[config.mk]
export PLATFORM = asap7
export DESIGN_NAME = ram_host_bridge
export DESIGN_NICKNAME = d
export VERILOG_FILES = /design/src/rtl/ram_host_bridge_pkg.sv /design/src/rtl/ram_host_bridge_beat_shifter.sv /design/src/rtl/ram_host_bridge.sv
export SDC_FILE = /design/constraint.sdc
export NUM_CORES = 1
export LEC_CHECK = 0
export CORE_MARGIN = 1.2
export CORE_UTILIZATION = 53
export CORNER = TC
export CTS_BUF_LIST = BUFx16f_ASAP7_75t_R
export DETAILED_ROUTE_END_ITERATION = 7
export DONT_BUFFER_PORTS = 1
export PLACE_DENSITY_LB_ADDON = 0.05
export SLEW_MARGIN = 25
export SYNTH_ARGS = -nofsm -noshare
export SYNTH_HDL_FRONTEND = slang
export SYNTH_SLANG_ARGS = --single-unit
[constraint.sdc]
# times in ps, capacitances in fF
create_clock -name clk -period 470 [get_ports clk]
set_clock_uncertainty 10 [all_clocks]
set_input_delay 94 -clock clk [delete_from_list [all_inputs] [get_ports clk]]
set_output_delay 94 -clock clk [all_outputs]
set_load 1 [all_outputs]
[src/rtl/ram_host_bridge_pkg.sv]
// Shared encodings and state type for the RAM host-port bridge.
package ram_host_bridge_pkg;

  localparam logic [1:0] OP_WR    = 2'b00;
  localparam logic [1:0] OP_RD    = 2'b01;
  localparam logic [1:0] OP_START = 2'b10;

  localparam logic [5:0] CMD_ADDR = 6'b000001;

  localparam logic [2:0] BANK_MIN = 3'd1;
  localparam logic [2:0] BANK_MAX = 3'd4;

  typedef enum logic [2:0] {
    S_IDLE, S_LOAD, S_WRITE, S_RADDR, S_RCAP, S_SEND, S_CMD, S_WAIT
  } state_t;

  function automatic logic bank_ok(input logic [2:0] bank);
    return (bank >= BANK_MIN) && (bank <= BANK_MAX);
  endfunction

endpackage

[src/rtl/ram_host_bridge_beat_shifter.sv]
// Word-wide register: parallel load, beat shift-in at the top, beat shift-out toward the bottom.
module ram_host_bridge_beat_shifter #(
  parameter int DATA = 256,
  parameter int BEAT = 32
) (
  input  logic            clk,
  input  logic            rst_n,
  input  logic            load,
  input  logic            shift_in,
  input  logic            shift_out,
  input  logic [DATA-1:0] din,
  input  logic [BEAT-1:0] beat_in,
  output logic [DATA-1:0] q
);

  // Shift-in enters at the top so the first beat ends up least significant after DATA/BEAT beats.
  always_ff @(posedge clk or negedge rst_n) begin
    if (!rst_n)         q <= '0;
    else if (load)      q <= din;
    else if (shift_in)  q <= {beat_in, q[DATA-1:BEAT]};
    else if (shift_out) q <= {{BEAT{1'b0}}, q[DATA-1:BEAT]};
  end

endmodule

[src/rtl/ram_host_bridge.sv]
// Bridges a 32-bit command/beat stream to the full-width operand RAM host port.
module ram_host_bridge #(
  parameter int DATA    = 256,
  parameter int BEAT    = 32,
  parameter int TIMEOUT = 65535
) (
  input  logic            clk,
  input  logic            rst_n,
  input  logic            cmd_valid,
  output logic            cmd_ready,
  input  logic [1:0]      cmd_op,
  input  logic [5:0]      cmd_addr,
  input  logic [3:0]      cmd_code,
  input  logic            wr_valid,
  output logic            wr_ready,
  input  logic [BEAT-1:0] wr_data,
  output logic            rd_valid,
  input  logic            rd_ready,
  output logic [BEAT-1:0] rd_data,
  output logic            ram_w,
  output logic [5:0]      ram_adbus,
  output logic [DATA-1:0] ram_wdata,
  input  logic [DATA-1:0] ram_rdata,
  input  logic [3:0]      ram_command,
  output logic            done,
  output logic            err
);
  import ram_host_bridge_pkg::*;

  localparam logic [15:0] WAIT_LAST = 16'(TIMEOUT - 1);

  state_t          state;
  logic [5:0]      addr_q;
  logic [2:0]      beat_cnt;
  logic [15:0]     wait_cnt;
  logic            accept, beat_in_fire, beat_out_fire, sh_load;
  logic [DATA-1:0] sh_din, sh_q;

  assign accept        = cmd_valid && cmd_ready;
  assign beat_in_fire  = wr_valid && wr_ready;
  assign beat_out_fire = rd_valid && rd_ready;

  // The command code rides through the shifter so CMD drives it on ram_wdata like any word.
  assign sh_load = (state == S_RCAP) || (accept && cmd_op == OP_START);
  assign sh_din  = (state == S_RCAP) ? ram_rdata : DATA'(cmd_code);

  ram_host_bridge_beat_shifter #(.DATA(DATA), .BEAT(BEAT)) u_shifter (
    .clk       (clk),
    .rst_n     (rst_n),
    .load      (sh_load),
    .shift_in  (beat_in_fire),
    .shift_out (beat_out_fire),
    .din       (sh_din),
    .beat_in   (wr_data),
    .q         (sh_q)
  );

  assign ram_wdata = sh_q;
  assign rd_data   = sh_q[BEAT-1:0];

  always_ff @(posedge clk or negedge rst_n) begin
    if (!rst_n) begin
      state     <= S_IDLE;
      cmd_ready <= 1'b1;
      wr_ready  <= 1'b0;
      rd_valid  <= 1'b0;
      ram_w     <= 1'b0;
      ram_adbus <= '0;
      done      <= 1'b0;
      err       <= 1'b0;
      addr_q    <= '0;
      beat_cnt  <= '0;
      wait_cnt  <= '0;
    end else begin
      done <= 1'b0;
      err  <= 1'b0;
      case (state)
        S_IDLE: if (accept) begin
          addr_q   <= cmd_addr;
          beat_cnt <= '0;
          case (cmd_op)
            OP_WR, OP_RD: begin
              if (!bank_ok(cmd_addr[5:3])) begin
                err <= 1'b1;
              end else if (cmd_op == OP_WR) begin
                state     <= S_LOAD;
                cmd_ready <= 1'b0;
                wr_ready  <= 1'b1;
              end else begin
                state     <= S_RADDR;
                cmd_ready <= 1'b0;
                ram_adbus <= cmd_addr;
              end
            end
            OP_START: begin
              state     <= S_CMD;
              cmd_ready <= 1'b0;
              ram_w     <= 1'b1;
              ram_adbus <= CMD_ADDR;
            end
            default: err <= 1'b1;
          endcase
        end
        S_LOAD: if (beat_in_fire) begin
          beat_cnt <= beat_cnt + 3'd1;
          if (beat_cnt == 3'd7) begin
            state     <= S_WRITE;
            wr_ready  <= 1'b0;
            ram_w     <= 1'b1;
            ram_adbus <= addr_q;
          end
        end
        S_WRITE: begin
          state     <= S_IDLE;
          ram_w     <= 1'b0;
          ram_adbus <= '0;
          done      <= 1'b1;
          cmd_ready <= 1'b1;
        end
        S_RADDR: state <= S_RCAP;
        S_RCAP: begin
          state     <= S_SEND;
          rd_valid  <= 1'b1;
          ram_adbus <= '0;
        end
        S_SEND: if (beat_out_fire) begin
          beat_cnt <= beat_cnt + 3'd1;
          if (beat_cnt == 3'd7) begin
            state     <= S_IDLE;
            rd_valid  <= 1'b0;
            done      <= 1'b1;
            cmd_ready <= 1'b1;
          end
        end
        S_CMD: begin
          state     <= S_WAIT;
          ram_w     <= 1'b0;
          ram_adbus <= '0;
          wait_cnt  <= '0;
        end
        S_WAIT: begin
          wait_cnt <= wait_cnt + 16'd1;
          // Cycle 0 still sees the echo of the command just written.
          if (wait_cnt != 16'd0 && ram_command == 4'd0) begin
            state     <= S_IDLE;
            done      <= 1'b1;
            cmd_ready <= 1'b1;
          end else if (wait_cnt == WAIT_LAST) begin
            state     <= S_IDLE;
            err       <= 1'b1;
            cmd_ready <= 1'b1;
          end
        end
        default: state <= S_IDLE;
      endcase
    end
  end

endmodule

[asap7_excerpts/config.mk]
# Some lines of asap7/config.mk
# The design's config.mk overrides what is set with ?=.
export DONT_USE_CELLS          = *x1p*_ASAP7* *xp*_ASAP7*
export DONT_USE_CELLS          += SDF* ICG*
export MIN_ROUTING_LAYER       ?= M2
export MIN_CLK_ROUTING_LAYER   ?= M4
export MAX_ROUTING_LAYER       ?= M7
[asap7_excerpts/tech.lef]
# Some lines of asap7/lef/asap7_tech_1x_201209.lef
LAYER M1
  TYPE ROUTING ;
  DIRECTION VERTICAL ;
  PITCH 0.036 ;
  WIDTH 0.018 ;
END M1
LAYER M2
  TYPE ROUTING ;
  DIRECTION HORIZONTAL ;
  WIDTH 0.018 ;
  PITCH 0.045 0.036 ;
END M2
LAYER M3
  TYPE ROUTING ;
  DIRECTION VERTICAL ;
  PITCH 0.036 ;
  WIDTH 0.018 ;
END M3
LAYER M4
  TYPE ROUTING ;
  DIRECTION HORIZONTAL ;
  PITCH 0.048 ;
  WIDTH 0.024 ;
END M4
LAYER M5
  TYPE ROUTING ;
  DIRECTION VERTICAL ;
  PITCH 0.048 ;
  WIDTH 0.024 ;
END M5
LAYER M6
  TYPE ROUTING ;
  DIRECTION HORIZONTAL ;
  PITCH 0.064 ;
  WIDTH 0.032 ;
END M6
LAYER M7
  TYPE ROUTING ;
  DIRECTION VERTICAL ;
  PITCH 0.064 ;
  WIDTH 0.032 ;
  TYPE ROUTING ;
  DIRECTION VERTICAL ;
END M7
# Some lines of asap7/lef/asap7sc7p5t_28_R_1x_220121a.lef
SITE asap7sc7p5t
  CLASS CORE ;
  SIZE 0.054 BY 0.270 ;
END asap7sc7p5t
[asap7_excerpts/setRC.tcl]
# Some lines of asap7/setRC.tcl
# Resistance in kohm and capacitance in fF, per um of wire. Final timing uses extracted values instead.
set_layer_rc -layer M2 -resistance 4.62311E-02 -capacitance 1.84542E-01
set_layer_rc -layer M3 -resistance 3.63251E-02 -capacitance 1.53955E-01
set_layer_rc -layer M4 -resistance 2.03083E-02 -capacitance 1.89434E-01
set_layer_rc -layer M5 -resistance 1.93005E-02 -capacitance 1.71593E-01
set_layer_rc -layer M6 -resistance 1.18619E-02 -capacitance 1.76146E-01
set_layer_rc -layer M7 -resistance 1.25311E-02 -capacitance 1.47030E-01
set_wire_rc -signal -resistance 3.23151E-02 -capacitance 1.73323E-01
set_wire_rc -clock -resistance 5.13971E-02 -capacitance 1.44549E-01
[asap7_excerpts/cells.lib]
/* An excerpt, not the whole library; the values are those that the flow read. It holds, for a
   selection of cell families, the type with the most total area after synthesis of the first run.
   Some cells of the worst setup path after layout of the first run are included. Delay tables are
   given for some arcs of that path, cut to the rows and columns near its slews and loads. Where
   several tables fit an arc's edges, the slowest sets its delay; tables that set no delay on this
   path are left out. All files have the units and conditions of the first. Other cells, attributes
   and tables are omitted. */
/* asap7/lib/NLDM/asap7sc7p5t_AO_RVT_TT_nldm_211120.lib.gz */
library (asap7sc7p5t_AO_RVT_TT_nldm_211120) {
  delay_model : table_lookup;
  capacitive_load_unit (1,ff);
  leakage_power_unit : "1pW";
  time_unit : "1ps";
  voltage_unit : "1V";
  input_threshold_pct_fall : 50;
  input_threshold_pct_rise : 50;
  nom_temperature : 25;
  nom_voltage : 0.7;
  output_threshold_pct_fall : 50;
  output_threshold_pct_rise : 50;
  slew_lower_threshold_pct_fall : 10;
  slew_lower_threshold_pct_rise : 10;
  slew_upper_threshold_pct_fall : 90;
  slew_upper_threshold_pct_rise : 90;
  operating_conditions (PVT_0P7V_25C) {
    process : 1;
    temperature : 25;
    voltage : 0.7;
  }
  lu_table_template (delay_template_7x7_x1) {
    variable_1 : input_net_transition;
    variable_2 : total_output_net_capacitance;
  }
  cell (AO21x1_ASAP7_75t_R) {
    area : 0.08748;
    leakage_power () {
      value : 121.333;
    }
    pin (Y) {
      direction : output;
      function : "(A1 * A2) + (B)";
      timing () {
        related_pin : "B";
        timing_sense : positive_unate;
        timing_type : combinational;
        when : "(!A1 * A2)";
        cell_fall (delay_template_7x7_x1) {
          index_1 ("10, 20");
          index_2 ("0.72, 1.44");
          values ( \
            "22.0584, 25.1099", \
            "24.6174, 27.6486" \
          );
        }
      }
    }
    pin (A1) {
      direction : input;
      capacitance : 0.556025;
    }
    pin (A2) {
      direction : input;
      capacitance : 0.57002;
    }
    pin (B) {
      direction : input;
      capacitance : 0.570737;
    }
  }
}
/* asap7/lib/NLDM/asap7sc7p5t_INVBUF_RVT_TT_nldm_220122.lib.gz */
library (asap7sc7p5t_INVBUF_RVT_TT_nldm_211120) {
  lu_table_template (delay_template_7x7_x1) {
    variable_1 : input_net_transition;
    variable_2 : total_output_net_capacitance;
  }
  cell (BUFx6f_ASAP7_75t_R) {
    area : 0.1458;
    pin (Y) {
      direction : output;
      function : "A";
      timing () {
        related_pin : "A";
        timing_sense : positive_unate;
        timing_type : combinational;
        cell_fall (delay_template_7x7_x1) {
          index_1 ("40, 80");
          index_2 ("46.08, 92.16");
          values ( \
            "53.0502, 78.4474", \
            "61.9839, 87.2891" \
          );
        }
      }
    }
    pin (A) {
      direction : input;
      capacitance : 1.20287;
    }
  }
  cell (INVx1_ASAP7_75t_R) {
    area : 0.04374;
    leakage_power () {
      value : 51.1588;
    }
    pin (Y) {
      direction : output;
      function : "!A";
      timing () {
        related_pin : "A";
        timing_sense : negative_unate;
        timing_type : combinational;
        cell_rise (delay_template_7x7_x1) {
          index_1 ("40, 80, 160");
          index_2 ("2.88, 5.76, 11.52");
          values ( \
            "28.2361, 39.9619, 62.513", \
            "38.7407, 54.3196, 77.9532", \
            "53.061, 74.7708, 106.1" \
          );
        }
      }
    }
    pin (A) {
      direction : input;
      capacitance : 0.619928;
    }
  }
}
/* asap7/lib/NLDM/asap7sc7p5t_OA_RVT_TT_nldm_211120.lib.gz */
library (asap7sc7p5t_OA_RVT_TT_nldm_211120) {
  lu_table_template (delay_template_7x7_x1) {
    variable_1 : input_net_transition;
    variable_2 : total_output_net_capacitance;
  }
  cell (OA211x2_ASAP7_75t_R) {
    area : 0.11664;
    leakage_power () {
      value : 158.446;
    }
    pin (Y) {
      direction : output;
      function : "(A1 * B * C) + (A2 * B * C)";
      timing () {
        related_pin : "B";
        timing_sense : positive_unate;
        timing_type : combinational;
        when : "(A1 * A2 * C)";
        cell_fall (delay_template_7x7_x1) {
          index_1 ("80, 160");
          index_2 ("1.44, 2.88");
          values ( \
            "61.6576, 65.7377", \
            "82.877, 87.5061" \
          );
        }
      }
    }
    pin (A1) {
      direction : input;
      capacitance : 0.488092;
    }
    pin (A2) {
      direction : input;
      capacitance : 0.516908;
    }
    pin (B) {
      direction : input;
      capacitance : 0.393812;
    }
    pin (C) {
      direction : input;
      capacitance : 0.404454;
    }
  }
}
/* asap7/lib/NLDM/asap7sc7p5t_SEQ_RVT_TT_nldm_220123.lib */
library (asap7sc7p5t_SEQ_RVT_TT_nldm_220123) {
  lu_table_template (delay_template_7x7) {
    variable_1 : input_net_transition;
    variable_2 : total_output_net_capacitance;
  }
  cell (DFFASRHQNx1_ASAP7_75t_R) {
    area : 0.37908;
    leakage_power () {
      value : 288.555;
    }
    pin (QN) {
      direction : output;
      function : "IQN";
      timing () {
        related_pin : "CLK";
        timing_sense : non_unate;
        timing_type : rising_edge;
        cell_fall (delay_template_7x7) {
          index_1 ("10, 20, 40");
          index_2 ("5.76, 11.52");
          values ( \
            "82.3745, 103.994", \
            "85.7377, 107.359", \
            "91.4094, 113.046" \
          );
        }
      }
    }
    pin (CLK) {
      direction : input;
      capacitance : 0.462899;
    }
    pin (D) {
      direction : input;
      capacitance : 0.561679;
    }
    pin (RESETN) {
      direction : input;
      capacitance : 0.73979;
    }
    pin (SETN) {
      direction : input;
      capacitance : 1.07945;
    }
    ff (IQN,IQNN) {
      clear : "!SETN";
      clocked_on : "CLK";
      next_state : "!D";
      preset : "!RESETN";
    }
  }
}
/* asap7/lib/NLDM/asap7sc7p5t_SIMPLE_RVT_TT_nldm_211120.lib.gz */
library (asap7sc7p5t_SIMPLE_RVT_TT_nldm_211120) {
  lu_table_template (delay_template_7x7_x1) {
    variable_1 : input_net_transition;
    variable_2 : total_output_net_capacitance;
  }
  cell (AND3x1_ASAP7_75t_R) {
    area : 0.08748;
    pin (Y) {
      direction : output;
      function : "(A * B * C)";
      timing () {
        related_pin : "A";
        timing_sense : positive_unate;
        timing_type : combinational;
        cell_rise (delay_template_7x7_x1) {
          index_1 ("40, 80, 160");
          index_2 ("1.44, 2.88, 5.76, 11.52");
          values ( \
            "34.7693, 41.3084, 53.1461, 75.9972", \
            "41.366, 47.9587, 60.032, 83.1851", \
            "50.8046, 57.4809, 69.4922, 92.6312" \
          );
        }
      }
    }
    pin (A) {
      direction : input;
      capacitance : 0.589755;
    }
    pin (B) {
      direction : input;
      capacitance : 0.553015;
    }
    pin (C) {
      direction : input;
      capacitance : 0.55229;
    }
  }
  cell (NAND2x1_ASAP7_75t_R) {
    area : 0.08748;
    leakage_power () {
      value : 91.2355;
    }
    pin (Y) {
      direction : output;
      function : "(!A) + (!B)";
    }
    pin (A) {
      direction : input;
      capacitance : 0.990183;
    }
    pin (B) {
      direction : input;
      capacitance : 0.990331;
    }
  }
  cell (NOR2x2_ASAP7_75t_R) {
    area : 0.1458;
    pin (Y) {
      direction : output;
      function : "(!A * !B)";
      timing () {
        related_pin : "A";
        timing_sense : negative_unate;
        timing_type : combinational;
        cell_fall (delay_template_7x7_x1) {
          index_1 ("20, 40, 80");
          index_2 ("5.76, 11.52, 23.04");
          values ( \
            "21.2654, 30.7164, 49.3939", \
            "27.9938, 37.7915, 56.8479", \
            "37.7358, 50.7992, 71.1425" \
          );
        }
      }
    }
    pin (A) {
      direction : input;
      capacitance : 1.93079;
    }
    pin (B) {
      direction : input;
      capacitance : 2.05083;
    }
  }
}
* Cells and area after synthesis of the first run, for the excerpt's cell types
** Instances and area
- DFFASRHQNx1 :: number 296, total area 112.208 µm²
- OA211x2 :: number 228, total area 26.594 µm²
- AO21x1 :: number 242, total area 21.170 µm²
- NAND2x1 :: number 235, total area 20.558 µm²
- INVx1 :: number 290, total area 12.685 µm²
- AND3x1 :: number 13, total area 1.137 µm²
- NOR2x2 :: number 1, total area 0.146 µm²
- other types (26) :: number 310, total area 30.443 µm²
- total :: number 1615, total area 224.940 µm²

* Worst setup path after layout of the first run, arc by arc
With extracted wires. A load is pins plus wire; the timer also models wire resistance, so a delay can differ from the table's value at that load.
** Start of the path
- Path type :: register to register
- Clock arrival at the launching flip-flop :: 70.7 ps
** Arc by arc
- DFFASRHQNx1 :: arc CLK -> QN, transitions rise -> fall, input wire delay 0.0 ps, input transition 14.1 ps, load capacitance 8.55 fF, cell delay 94.0 ps, output arrival 164.7 ps
- INVx1 :: arc A -> Y, transitions fall -> rise, input wire delay 0.2 ps, input transition 77.4 ps, load capacitance 3.39 fF, cell delay 40.7 ps, output arrival 205.6 ps
- AND3x1 :: arc A -> Y, transitions rise -> rise, input wire delay 0.3 ps, input transition 48.8 ps, load capacitance 4.49 fF, cell delay 49.3 ps, output arrival 255.1 ps
- NOR2x2 :: arc A -> Y, transitions rise -> fall, input wire delay 0.3 ps, input transition 47.4 ps, load capacitance 12.09 fF, cell delay 39.0 ps, output arrival 294.4 ps
- BUFx6f :: arc A -> Y, transitions fall -> fall, input wire delay 5.2 ps, input transition 66.7 ps, load capacitance 51.51 fF, cell delay 47.9 ps, output arrival 347.5 ps
- OA211x2 :: arc B -> Y, transitions fall -> fall, input wire delay 29.1 ps, input transition 112.3 ps, load capacitance 0.63 fF, cell delay 67.8 ps, output arrival 444.3 ps
- AO21x1 :: arc B -> Y, transitions fall -> fall, input wire delay 0.0 ps, input transition 16.5 ps, load capacitance 0.87 fF, cell delay 24.3 ps, output arrival 468.7 ps
** At the end point
- Arrival time :: 468.8 ps
- Required time :: 522.8 ps
- Path slack :: 54.0 ps

==> impl_metrics.tcl, run 1 <==
set metrics [dict create \
    num_vias 16287 \
    grt_first_pass_wirelength_um 9163 \
    achievable-frequency_mhz 2404 \
    ctsLongestPathBuffers 3 \
    cts.htree.levels 1 \
    flow.area_growth_from_synthesis_pct 7.856 \
    holdCritPathClass "primary input to asynchronous set/reset pin" \
    worstSkewPairLatency_ps 74 \
    detail_route.wirelength_um 6484 \
    worst-endpoint-arrival_ps 469 \
    worst_setup_hold_path_clk_slew_ps 18 \
    cts_tree "built" \
    rd_place_congestion 0.5889 \
    drt_initial_violations 613 \
    worstSetupPathType "flip-flop to flip-flop" \
    floorplan.die.width_um 23.00 \
    grt_start_max_net_pins 253 \
    via_count_of_the_first_global_routing_pass 14293 \
    setup-violations-final 0 \
    drt_drc_violations_left 0 \
    detail_route.first_pass.iterations 6 \
    run_status "complete, no violations" \
    critPathCaptureType "flip-flop" \
    diodes 0 \
    rsz_0062_raised_after_global_routing "false" \
    crit_fanout 86 \
    drive_gt1_share_pct 19.82 \
    die-area_sq_um 529.0 \
    floorplan.core_area_sq_um 415.5 \
    share_of_the_cycle_needed_by_the_critical_path_after_routing_pct 88.52 \
    synthesis.area_sq_um 224.9 \
    cts_hold_buffers 2 \
    finalCriticalPeriod_ps 416.0 \
    synth-seq-area-share_pct 49.88 \
    fin_hold_viols 0 \
    routed_via_density 8.284 \
    postSynthRegisterBits 296 \
    worst_supply_voltage_drop_on_vdd_v 0.005361 \
    cts_setup_buffers 0 \
    synth_cells 1615 \
    final_cell_utilization_of_the_core_pct 58.39 \
    route.detailed.wl_per_inst_um 3.298 \
    cellPowerDensity_mw_per_mm2 15890 \
    timing.critical_path.slowest_stage_cell "DFFASRHQNx1_ASAP7_75t_R" \
    hpwlAfterDp_um 4949 \
    postRouteAntennaNets 0 \
    required_ps 523 \
    cts_num_sinks 296 \
    cap_viol_max_count 0 \
    io_pins 609 \
    leakagePower_uw 0.1444 \
    yosysWarnings 1 \
    die-height_um 23.00 \
    root_buffer "BUFx16f_ASAP7_75t_R" \
    grt.overflow.total 0 \
    regToRegSetupSlack_ps 54 \
    asyncSetResetFlopFracSynth_pct 100.0 \
    max_slew_margin_pct 17.06 \
    setup_total_negative_slack_ps 0 \
    finalMaxSlewViolations 0 \
    rows 75 \
    grt_util_all_layers_pct 13.98 \
    yosysUniqueCellTypes 33 \
    port_buffers 0 \
    post_cts_resize_count 0 \
    path_cells "INVx1, AND3x1, NOR2x2, BUFx6f, OA211x2, AO21x1" \
    initial_core_util_pct 54.13 \
    postSynthAreaPerCell_sq_um 0.1393 \
    tightest_slew_ps 265.4 \
    cts_inserted_buffers 18 \
    max_stage_delay_ps 94 \
    synthFlopType "DFFASRHQNx1_ASAP7_75t_R" \
    start_kind "flip-flop" \
    finish.net_count 2114 \
]
-- per-stage QoR --
stage	worst slack (ps)	total power (uW)	instances	hold slack (ps)	cell area (sq um)
after floorplan	129.0	3087	1910	46.14	237.8
after global placement	79.18	3265	1926	48.30	233.1
after detailed placement	76.07	3293	1928	48.66	234.0
after CTS	73.98	3845	1961	6.706	241.0
after global routing	44.24	3993	1966	7.276	242.6
final	53.98	3854	1966	10.47	242.6
-- critical path, delay by kind of cell (launching register included) --
family	cells	cell delay [ps]
DFF	1	94
buffers and inverters	2	89
AOI/OAI and AO/OA	2	92
and+or+nand+nor	2	88
-- logic make-up after synthesis --
logic type | synth area share [%]
DFF | 49.88
other | 0.01945
AOI/OAI and AO/OA | 26.34
and+or+nand+nor | 12.84
buffers and inverters | 10.57
xor gates and xnor gates | 0.3565
-- layout by cell type, fill, tap and decap left out, types with 13 or more instances in the layout --
cell	netlist	final
NAND2x1_ASAP7_75t_R	235	235
INVx1_ASAP7_75t_R	290	296
DFFASRHQNx1_ASAP7_75t_R	296	296
AND3x1_ASAP7_75t_R	13	13
OA21x2_ASAP7_75t_R	13	13
AND2x2_ASAP7_75t_R	18	18
TIEHIx1_ASAP7_75t_R	1	296
BUFx16f_ASAP7_75t_R	0	21
AO21x1_ASAP7_75t_R	242	242
OA211x2_ASAP7_75t_R	228	228
NOR2x1_ASAP7_75t_R	16	16
AO222x2_ASAP7_75t_R	32	32
-- registers in the layout, summed over array words and instances (netlist names) --
name / cells
err: 1
wr_ready: 1
cmd_ready: 1
addr_q: 6
done: 1
u_shifter.q: 256
wait_cnt: 16
state: 3
rd_valid: 1
ram_adbus: 6
ram_w: 1
beat_cnt: 3
-- where the power goes --
group	internal [uW]	switching [uW]
clock network	287	270
registers	1240	262
logic	881	909
total	2410	1440
-- Yosys cell counts, types with 2 or more instances --
master                     n  area share (%)
OR3x1_ASAP7_75t_R         11            0.43
OR2x2_ASAP7_75t_R          9            0.35
BUFx2_ASAP7_75t_R        144             4.7
DFFASRHQNx1_ASAP7_75t_R  296              50
OA21x2_ASAP7_75t_R        13            0.59
AO21x1_ASAP7_75t_R       242             9.4
AOI21x1_ASAP7_75t_R        8            0.41
AND3x1_ASAP7_75t_R        13            0.51
OR5x1_ASAP7_75t_R          6            0.31
NOR2x1_ASAP7_75t_R        16            0.62
NAND2x1_ASAP7_75t_R      235             9.1
AOI221x1_ASAP7_75t_R       5            0.45
OA211x2_ASAP7_75t_R      228              12
BUFx3_ASAP7_75t_R          6            0.23
XOR2x2_ASAP7_75t_R         4            0.29
AND4x1_ASAP7_75t_R         3            0.14
OR4x1_ASAP7_75t_R          9            0.41
AO222x2_ASAP7_75t_R       32             2.5
AND5x1_ASAP7_75t_R         2            0.10
AND2x2_ASAP7_75t_R        18            0.70
INVx1_ASAP7_75t_R        290             5.6
AO221x1_ASAP7_75t_R        4            0.26
OAI21x1_ASAP7_75t_R       11            0.57
-- layer usage --
| layer | routed length, um | up-vias | part of all wire (%) | global-route usage (%) |
|---|---|---|---|---|
| M1 | - | 5464 | - | - |
| M2 | 1841 | 8852 | 28 | 26.86 |
| M3 | 2851 | 1549 | 44 | 26.14 |
| M4 | 1166 | 420 | 18 | 9.234 |
| M5 | 625 | 2 | 9.6 | 7.503 |
| M6 | 0 | 0 | 0 | 0 |
| M7 | 0 | - | 0 | 0 |
-- worst paths after layout --
check / end / cells after the start / start
max: u_shifter.q[15]$_DFFE_PN0P_ / 6 / state[2]$_DFFE_PN0P_
min: u_shifter.q[60]$_DFFE_PN0P_ / 1 / rst_n
max reg2reg: u_shifter.q[15]$_DFFE_PN0P_ / 6 / state[2]$_DFFE_PN0P_
min reg2reg: ram_adbus[2]$_DFFE_PN0P_ / 1 / ram_adbus[2]$_DFFE_PN0P_
max in group asynchronous: cmd_ready$_DFFE_PN1P_ / 2 / rst_n
min in group clk: u_shifter.q[169]$_DFFE_PN0P_ / 1 / ram_rdata[169]
-- final cells by class --
| type | instances | area (sq um) |
|---|---|---|
| Multi-Input combinational cell | 877 | 88.92 |
| Fill cell | 2299 | 172.9 |
| Sequential cell | 296 | 112.2 |
| Timing Repair Buffer | 25 | 4.534 |
| Clock inverter | 12 | 0.7873 |
| Inverter | 291 | 12.74 |
| Tie cell | 296 | 12.95 |
| Clock buffer | 19 | 6.094 |
| Tap cell | 150 | 4.374 |
No activity file was read; power rests on OpenSTA's default activity.
==> run 2: changes to the inputs <==
--- a/config.mk
+++ b/config.mk
@@ -11,7 +11,7 @@
 export CTS_BUF_LIST = BUFx16f_ASAP7_75t_R
 export DETAILED_ROUTE_END_ITERATION = 7
 export DONT_BUFFER_PORTS = 1
-export PLACE_DENSITY_LB_ADDON = 0.05
+export PLACE_DENSITY = 0.73
 export SLEW_MARGIN = 25
 export SYNTH_ARGS = -nofsm -noshare
 export SYNTH_HDL_FRONTEND = slang
==> impl_metrics.tcl, run 2 (synthesis gave the netlist of run 1 again) <==
set metrics [dict create \
    run_status "complete, no violations" \
    drt_drc_violations_left 0 \
    finalMaxSlewViolations 0 \
    worstSkewPairLatency_ps 72 \
    die-area_sq_um 529.0 \
    critPathCaptureType "flip-flop" \
    root_buffer "BUFx16f_ASAP7_75t_R" \
    initial_core_util_pct 54.13 \
    cap_viol_max_count 0 \
    share_of_the_cycle_needed_by_the_critical_path_after_routing_pct 97.38 \
    holdCritPathClass "primary input to asynchronous set/reset pin" \
    rd_place_congestion 0.6153 \
    grt_first_pass_wirelength_um 8979 \
    rows 75 \
    worst_supply_voltage_drop_on_vdd_v 0.005915 \
    switchingPower_uw 1434 \
    cellPowerDensity_mw_per_mm2 15790 \
    crit_fanout 115 \
    drive_gt1_share_pct 19.67 \
    grt_start_max_net_pins 259 \
    postRouteAntennaNets 0 \
    power_switching_share_pct 37.59 \
    cts_tree "built" \
    setup-violations-final 0 \
    cts_num_sinks 296 \
    route.detailed.wl_per_inst_um 3.213 \
    detail_route.wirelength_um 6298 \
    achievable-frequency_mhz 2185 \
    io_pins 609 \
    cts.htree.levels 1 \
    worstSetupPathType "flip-flop to flip-flop" \
    cts_inserted_buffers 17 \
    reg_top3 "u_shifter.q (256), wait_cnt (16)" \
    p_int_uw 2381 \
    placement_cell_area_sq_um 233.6 \
    place.detailed.instances 1925 \
    finish.cell_count_without_fillers 1960 \
    timing.reg2reg.worst_path_depth 6 \
    flow.area_growth_from_synthesis_pct 7.448 \
    start_kind "flip-flop" \
    drt_initial_violations 608 \
    worst-endpoint-arrival_ps 509 \
    leakagePower_uw 0.1424 \
    num_vias 16166 \
    grt.overflow.total 0 \
    floorplan.core_area_sq_um 415.5 \
    max_slew_margin_pct 31.31 \
    grt_util_all_layers_pct 13.59 \
    power.clock.fraction_pct 13.6 \
    final_cell_utilization_of_the_core_pct 58.16 \
    layout.cells.most_common_list "296 x DFFASRHQNx1_ASAP7_75t_R, 296 x TIEHIx1_ASAP7_75t_R, 294 x INVx1_ASAP7_75t_R, 242 x AO21x1_ASAP7_75t_R, 235 x NAND2x1_ASAP7_75t_R" \
    final_worst_setup_slack_ps 12.31 \
    timing.rr.end "u_shifter.q[83]$_DFFE_PN0P_" \
    worst_setup_hold_path_clk_slew_ps 19 \
    largest_register_ffs 256 \
    port_buffers 0 \
    die-height_um 23.00 \
    diodes 0 \
    tightest_slew_ps 219.8 \
    r2r_start "state[2]$_DFFE_PN0P_" \
    ctsLongestPathBuffers 3 \
    required_ps 521 \
    regToRegSetupSlack_ps 12 \
    routed_via_density 8.248 \
    hpwlAfterDp_um 4785 \
    detailedPlace.worstSlack_ps 78.42 \
    fin_hold_viols 0 \
    cts_setup_buffers 0 \
    seq_power_share_pct 39.6 \
    floorplan.die.width_um 23.00 \
    via_count_of_the_first_global_routing_pass 14068 \
    rsz_0062_raised_after_global_routing "false" \
    setup_total_negative_slack_ps 0 \
    regMostFlops "u_shifter.q" \
    design_area_sq_um 241.7 \
    finish.net_count 2110 \
    detail_route.first_pass.iterations 4 \
    combinationalPowerShare_pct 46.8 \
    finalCriticalPeriod_ps 457.7 \
]
==> run 2: routing by layer <==
layer / share of wire, % / routed length, um / up-vias / GRT usage [%]
M1: - / - / 5454 / -
M2: 28 / 1776 / 8704 / 27.87
M3: 44 / 2781 / 1641 / 25.44
M4: 20 / 1252 / 364 / 8.675
M5: 7.7 / 487 / 3 / 5.603
M6: 0 / 0 / 0 / 0.01166
M7: 0 / 0 / - / 0
==> run 2: how the worst max path moves through the flow <==
stage,start,to,slack (ps),cells past startpoint
floorplan,wait_cnt[1]$_DFFE_PN0P_,wait_cnt[12]$_DFFE_PN0P_,129,6
global placement,state[2]$_DFFE_PN0P_,u_shifter.q[85]$_DFFE_PN0P_,87,6
detailed placement,state[2]$_DFFE_PN0P_,u_shifter.q[115]$_DFFE_PN0P_,78,6
CTS,state[2]$_DFFE_PN0P_,u_shifter.q[115]$_DFFE_PN0P_,69,6
global route,state[2]$_DFFE_PN0P_,u_shifter.q[83]$_DFFE_PN0P_,19,6
finish,state[2]$_DFFE_PN0P_,u_shifter.q[83]$_DFFE_PN0P_,12,6
==> run 2: power groups by stage <==
stage | Sequential (uW) | Combinational (uW) | Clock (uW)
after global placement | 1530 | 1740 | 0
after detailed placement | 1530 | 1760 | 0
after global routing | 1530 | 1870 | 541
after floorplan | 1470 | 1610 | 0
after CTS | 1520 | 1760 | 520
final | 1510 | 1780 | 519
==> run 2: area by class of cell <==
cell class	count	area, sq um
Sequential cell	296	112.2
Fill cell	2137	173.8
Tap cell	150	4.374
Clock buffer	17	5.453
Clock inverter	11	0.7144
Timing Repair Buffer	22	4.330
Multi-Input combinational cell	877	88.92
Inverter	291	12.74
Tie cell	296	12.95
==> run 2: worst max-delay path: stages, from the launching register on <==
cell and delay (ps):
DFFASRHQNx1_ASAP7_75t_R 95, INVx1_ASAP7_75t_R 40, AND3x1_ASAP7_75t_R 52, NOR2x2_ASAP7_75t_R 38
BUFx24_ASAP7_75t_R 45, OA211x2_ASAP7_75t_R 84, AO21x1_ASAP7_75t_R 24
==> run 2: repair_timing <==
action,CTS,global route
endpoints found under the hold margin,30,46
resized for setup,0,0
hold buffers,2,1
==> run 2: per-stage QoR <==
| stage | total power [uW] | hold WS (ps) |
|---|---|---|
| after floorplan | 3087 | 46.14 |
| after global routing | 3949 | 8.693 |
| after detailed placement | 3287 | 48.50 |
| after CTS | 3798 | 5.607 |
| final | 3816 | 12.91 |
| after global placement | 3261 | 48.25 |
==> run 3: changes to the inputs <==
==> constraint.sdc (replaced) <==
# times in ps, capacitances in fF
create_clock -name clk -period 470 [get_ports clk]
set_clock_uncertainty 10 [all_clocks]
set_input_delay 0 -clock clk [delete_from_list [all_inputs] [get_ports clk]]
set_output_delay 0 -clock clk [all_outputs]
set_load 1 [all_outputs]
==> impl_metrics.tcl, run 3 (synthesis gave the netlist of run 1 again) <==
set metrics [dict create \
    critical_path.top_delay_family "buffers and inverters" \
    final_worst_setup_slack_ps 1.004 \
    run_status "complete, but fails checks" \
    cts.htree.levels 1 \
    diodes 0 \
    p_int_uw 2865 \
    port_buffers 0 \
    layout.cells.most_common_list "864 x BUFx2_ASAP7_75t_R, 296 x DFFASRHQNx1_ASAP7_75t_R, 296 x TIEHIx1_ASAP7_75t_R, 292 x INVx1_ASAP7_75t_R, 242 x AO21x1_ASAP7_75t_R" \
    n_fill_cell 1540 \
    cp_num_cells 8 \
    setup_total_negative_slack_ps 0 \
    cts_inserted_buffers 18 \
    required_ps 523 \
    timing.critical_path.slowest_stage_cell "DFFASRHQNx1_ASAP7_75t_R" \
    cts_tree "built" \
    seq_power_share_pct 33.5 \
    critPathCaptureType "flip-flop" \
    detail_route.first_pass.iterations 4 \
    crit_fanout 101 \
    grt_first_pass_wirelength_um 9633 \
    fin_hold_viols 190 \
    failed_checks "negative hold slack" \
    grt_util_all_layers_pct 14.42 \
    via_count_of_the_first_global_routing_pass 16024 \
    max_stage_delay_ps 94 \
    whs_ps -71.56 \
    finish.net_count 2976 \
    rd_place_congestion 0.6204 \
    drive_gt1_share_pct 45.78 \
    power.clock.fraction_pct 12.4 \
    rows 75 \
    ff_latch_area_sq_um 112.2 \
    grt.overflow.total 0 \
    die-area_sq_um 529.0 \
    start_kind "flip-flop" \
    timing.reg2reg.worst_path_depth 8 \
    holdPathStages 1 \
    floorplan.core_area_sq_um 415.5 \
    worstSetupPathType "flip-flop to flip-flop" \
    initial_core_util_pct 54.13 \
    flow.area_growth_from_synthesis_pct 36.16 \
    hpwlAfterDp_um 4851 \
    m3RoutedLength_um 3925 \
    ctsLongestPathBuffers 3 \
    routed_via_density 7.545 \
    postRouteAntennaNets 0 \
    whs_endpoint "u_shifter.q[234]$_DFFE_PN0P_" \
    min_from "ram_rdata[234]" \
    dr.max_layer_used "M6" \
    largest_register_ffs 256 \
    switchingPower_uw 1713 \
    regToRegSetupSlack_ps 1 \
    detailedPlace.worstSlack_ps 71.64 \
    worstSkewPairLatency_ps 73 \
    drt_initial_violations 758 \
    share_of_the_cycle_needed_by_the_critical_path_after_routing_pct 99.79 \
    total_length_of_routed_m4_wires_um 1543 \
    reg_top3 "u_shifter.q (256), wait_cnt (16)" \
    grt_start_max_net_pins 295 \
    cellPowerDensity_mw_per_mm2 14950 \
    path_common_cell "BUFx2_ASAP7_75t_R" \
    detail_route.wirelength_um 7911 \
    final_common_cell "BUFx2_ASAP7_75t_R" \
    timing.rr.end "u_shifter.q[6]$_DFFE_PN0P_" \
    worst_supply_voltage_drop_on_vdd_v 0.006614 \
    finalMaxSlewViolations 0 \
    floorplan.die.width_um 23.00 \
    combinationalPowerShare_pct 54.1 \
    routedLengthm2_um 1924 \
    tightest_slew_ps 249.4 \
    max_slew_margin_pct 22.07 \
    holdCritPathClass "primary input to flip-flop" \
    finalCriticalPeriod_ps 469.0 \
    achievable-frequency_mhz 2132 \
    regMostFlops "u_shifter.q" \
    drt_drc_violations_left 0 \
    die-height_um 23.00 \
    post-layout-total-power_uw 4578 \
    num_vias 21336 \
    power_switching_share_pct 37.41 \
    setup-violations-final 0 \
    multi_input_area_sq_um 88.92 \
    io_pins 609 \
    worst_setup_hold_path_clk_slew_ps 17 \
    leakagePower_uw 0.2049 \
    cts_num_sinks 296 \
    cap_viol_max_count 0 \
    path_cells "INVx1, AND3x1, NOR2x2, BUFx10, OA211x2, AO21x1, BUFx2, BUFx2" \
    route.detailed.wl_per_inst_um 2.797 \
    worst-endpoint-arrival_ps 522 \
    root_buffer "BUFx16f_ASAP7_75t_R" \
    rsz_0062_raised_after_global_routing "false" \
    r2r_start "state[2]$_DFFE_PN0P_" \
    worst-path-buf-inv 4 \
]
==> run 3: cell count changes in the layout (fill, tap and decap cells not counted), sizes merged <==
| cell | previous run | this run |
|---|---|---|
| BUF | 39 | 906 |
| INV | 302 | 303 |
==> run 3: worst reg2reg max path: stages (launching register included) <==
cell and delay [ps]:
DFFASRHQNx1_ASAP7_75t_R 94, INVx1_ASAP7_75t_R 41, AND3x1_ASAP7_75t_R 53, NOR2x2_ASAP7_75t_R 44, BUFx10_ASAP7_75t_R 56, OA211x2_ASAP7_75t_R 99
AO21x1_ASAP7_75t_R 26, BUFx2_ASAP7_75t_R 21, BUFx2_ASAP7_75t_R 18
==> run 3: per-stage QoR <==
stage,util [%],hold slack [ps],area [sq um],cells
4_1_cts,64.87,-80.14,269.6,2350
5_1_grt,73.71,-77.68,306.3,2828
6_report,73.71,-71.56,306.3,2828
2_1_floorplan,-,-36.67,237.8,1910
3_5_place_dp,56.28,-23.85,233.8,1927
3_3_place_gp,56.28,-24.55,233.8,1927
==> run 3: power groups by stage <==
stage / clock (uW) / combinational [uW] / sequential [uW]
after floorplan: 0 / 1610 / 1470
after global placement: 0 / 1740 / 1520
after detailed placement: 0 / 1760 / 1530
after CTS: 565 / 2140 / 1520
after global routing: 588 / 2560 / 1550
final: 569 / 2480 / 1530
==> run 3: how the worst max path moves through the flow <==
stage,start,to,slack [ps]
2_1_floorplan,wait_cnt[1]$_DFFE_PN0P_,wait_cnt[12]$_DFFE_PN0P_,129
3_3_place_gp,state[2]$_DFFE_PN0P_,u_shifter.q[224]$_DFFE_PN0P_,81
3_5_place_dp,state[2]$_DFFE_PN0P_,u_shifter.q[224]$_DFFE_PN0P_,72
4_1_cts,state[2]$_DFFE_PN0P_,u_shifter.q[9]$_DFFE_PN0P_,50
5_1_grt,state[2]$_DFFE_PN0P_,u_shifter.q[33]$_DFFE_PN0P_,0.03
6_report,state[2]$_DFFE_PN0P_,u_shifter.q[6]$_DFFE_PN0P_,1
==> run 3: routing by layer <==
metal	vias up	track usage (%)
M7	-	0
M6	0	0
M5	10	4.860
M4	508	7.573
M3	2831	28.75
M2	10799	29.97
M1	7188	-
==> run 3: final cells by class <==
cell class | count | area share [%]
Tie cell | 296 | 4.227
Inverter | 291 | 4.161
Multi-Input combinational cell | 877 | 29.03
Timing Repair Buffer | 887 | 22.22
Clock inverter | 12 | 0.3047
Tap cell | 150 | 1.428
Sequential cell | 296 | 36.64
Clock buffer | 19 | 1.990
==> run 3: repair_timing <==
action | 4_1_cts | 5_1_grt
hold buffers | 392 | 473
hold endpoints to repair | 573 | 365
setup buffers | 0 | 0
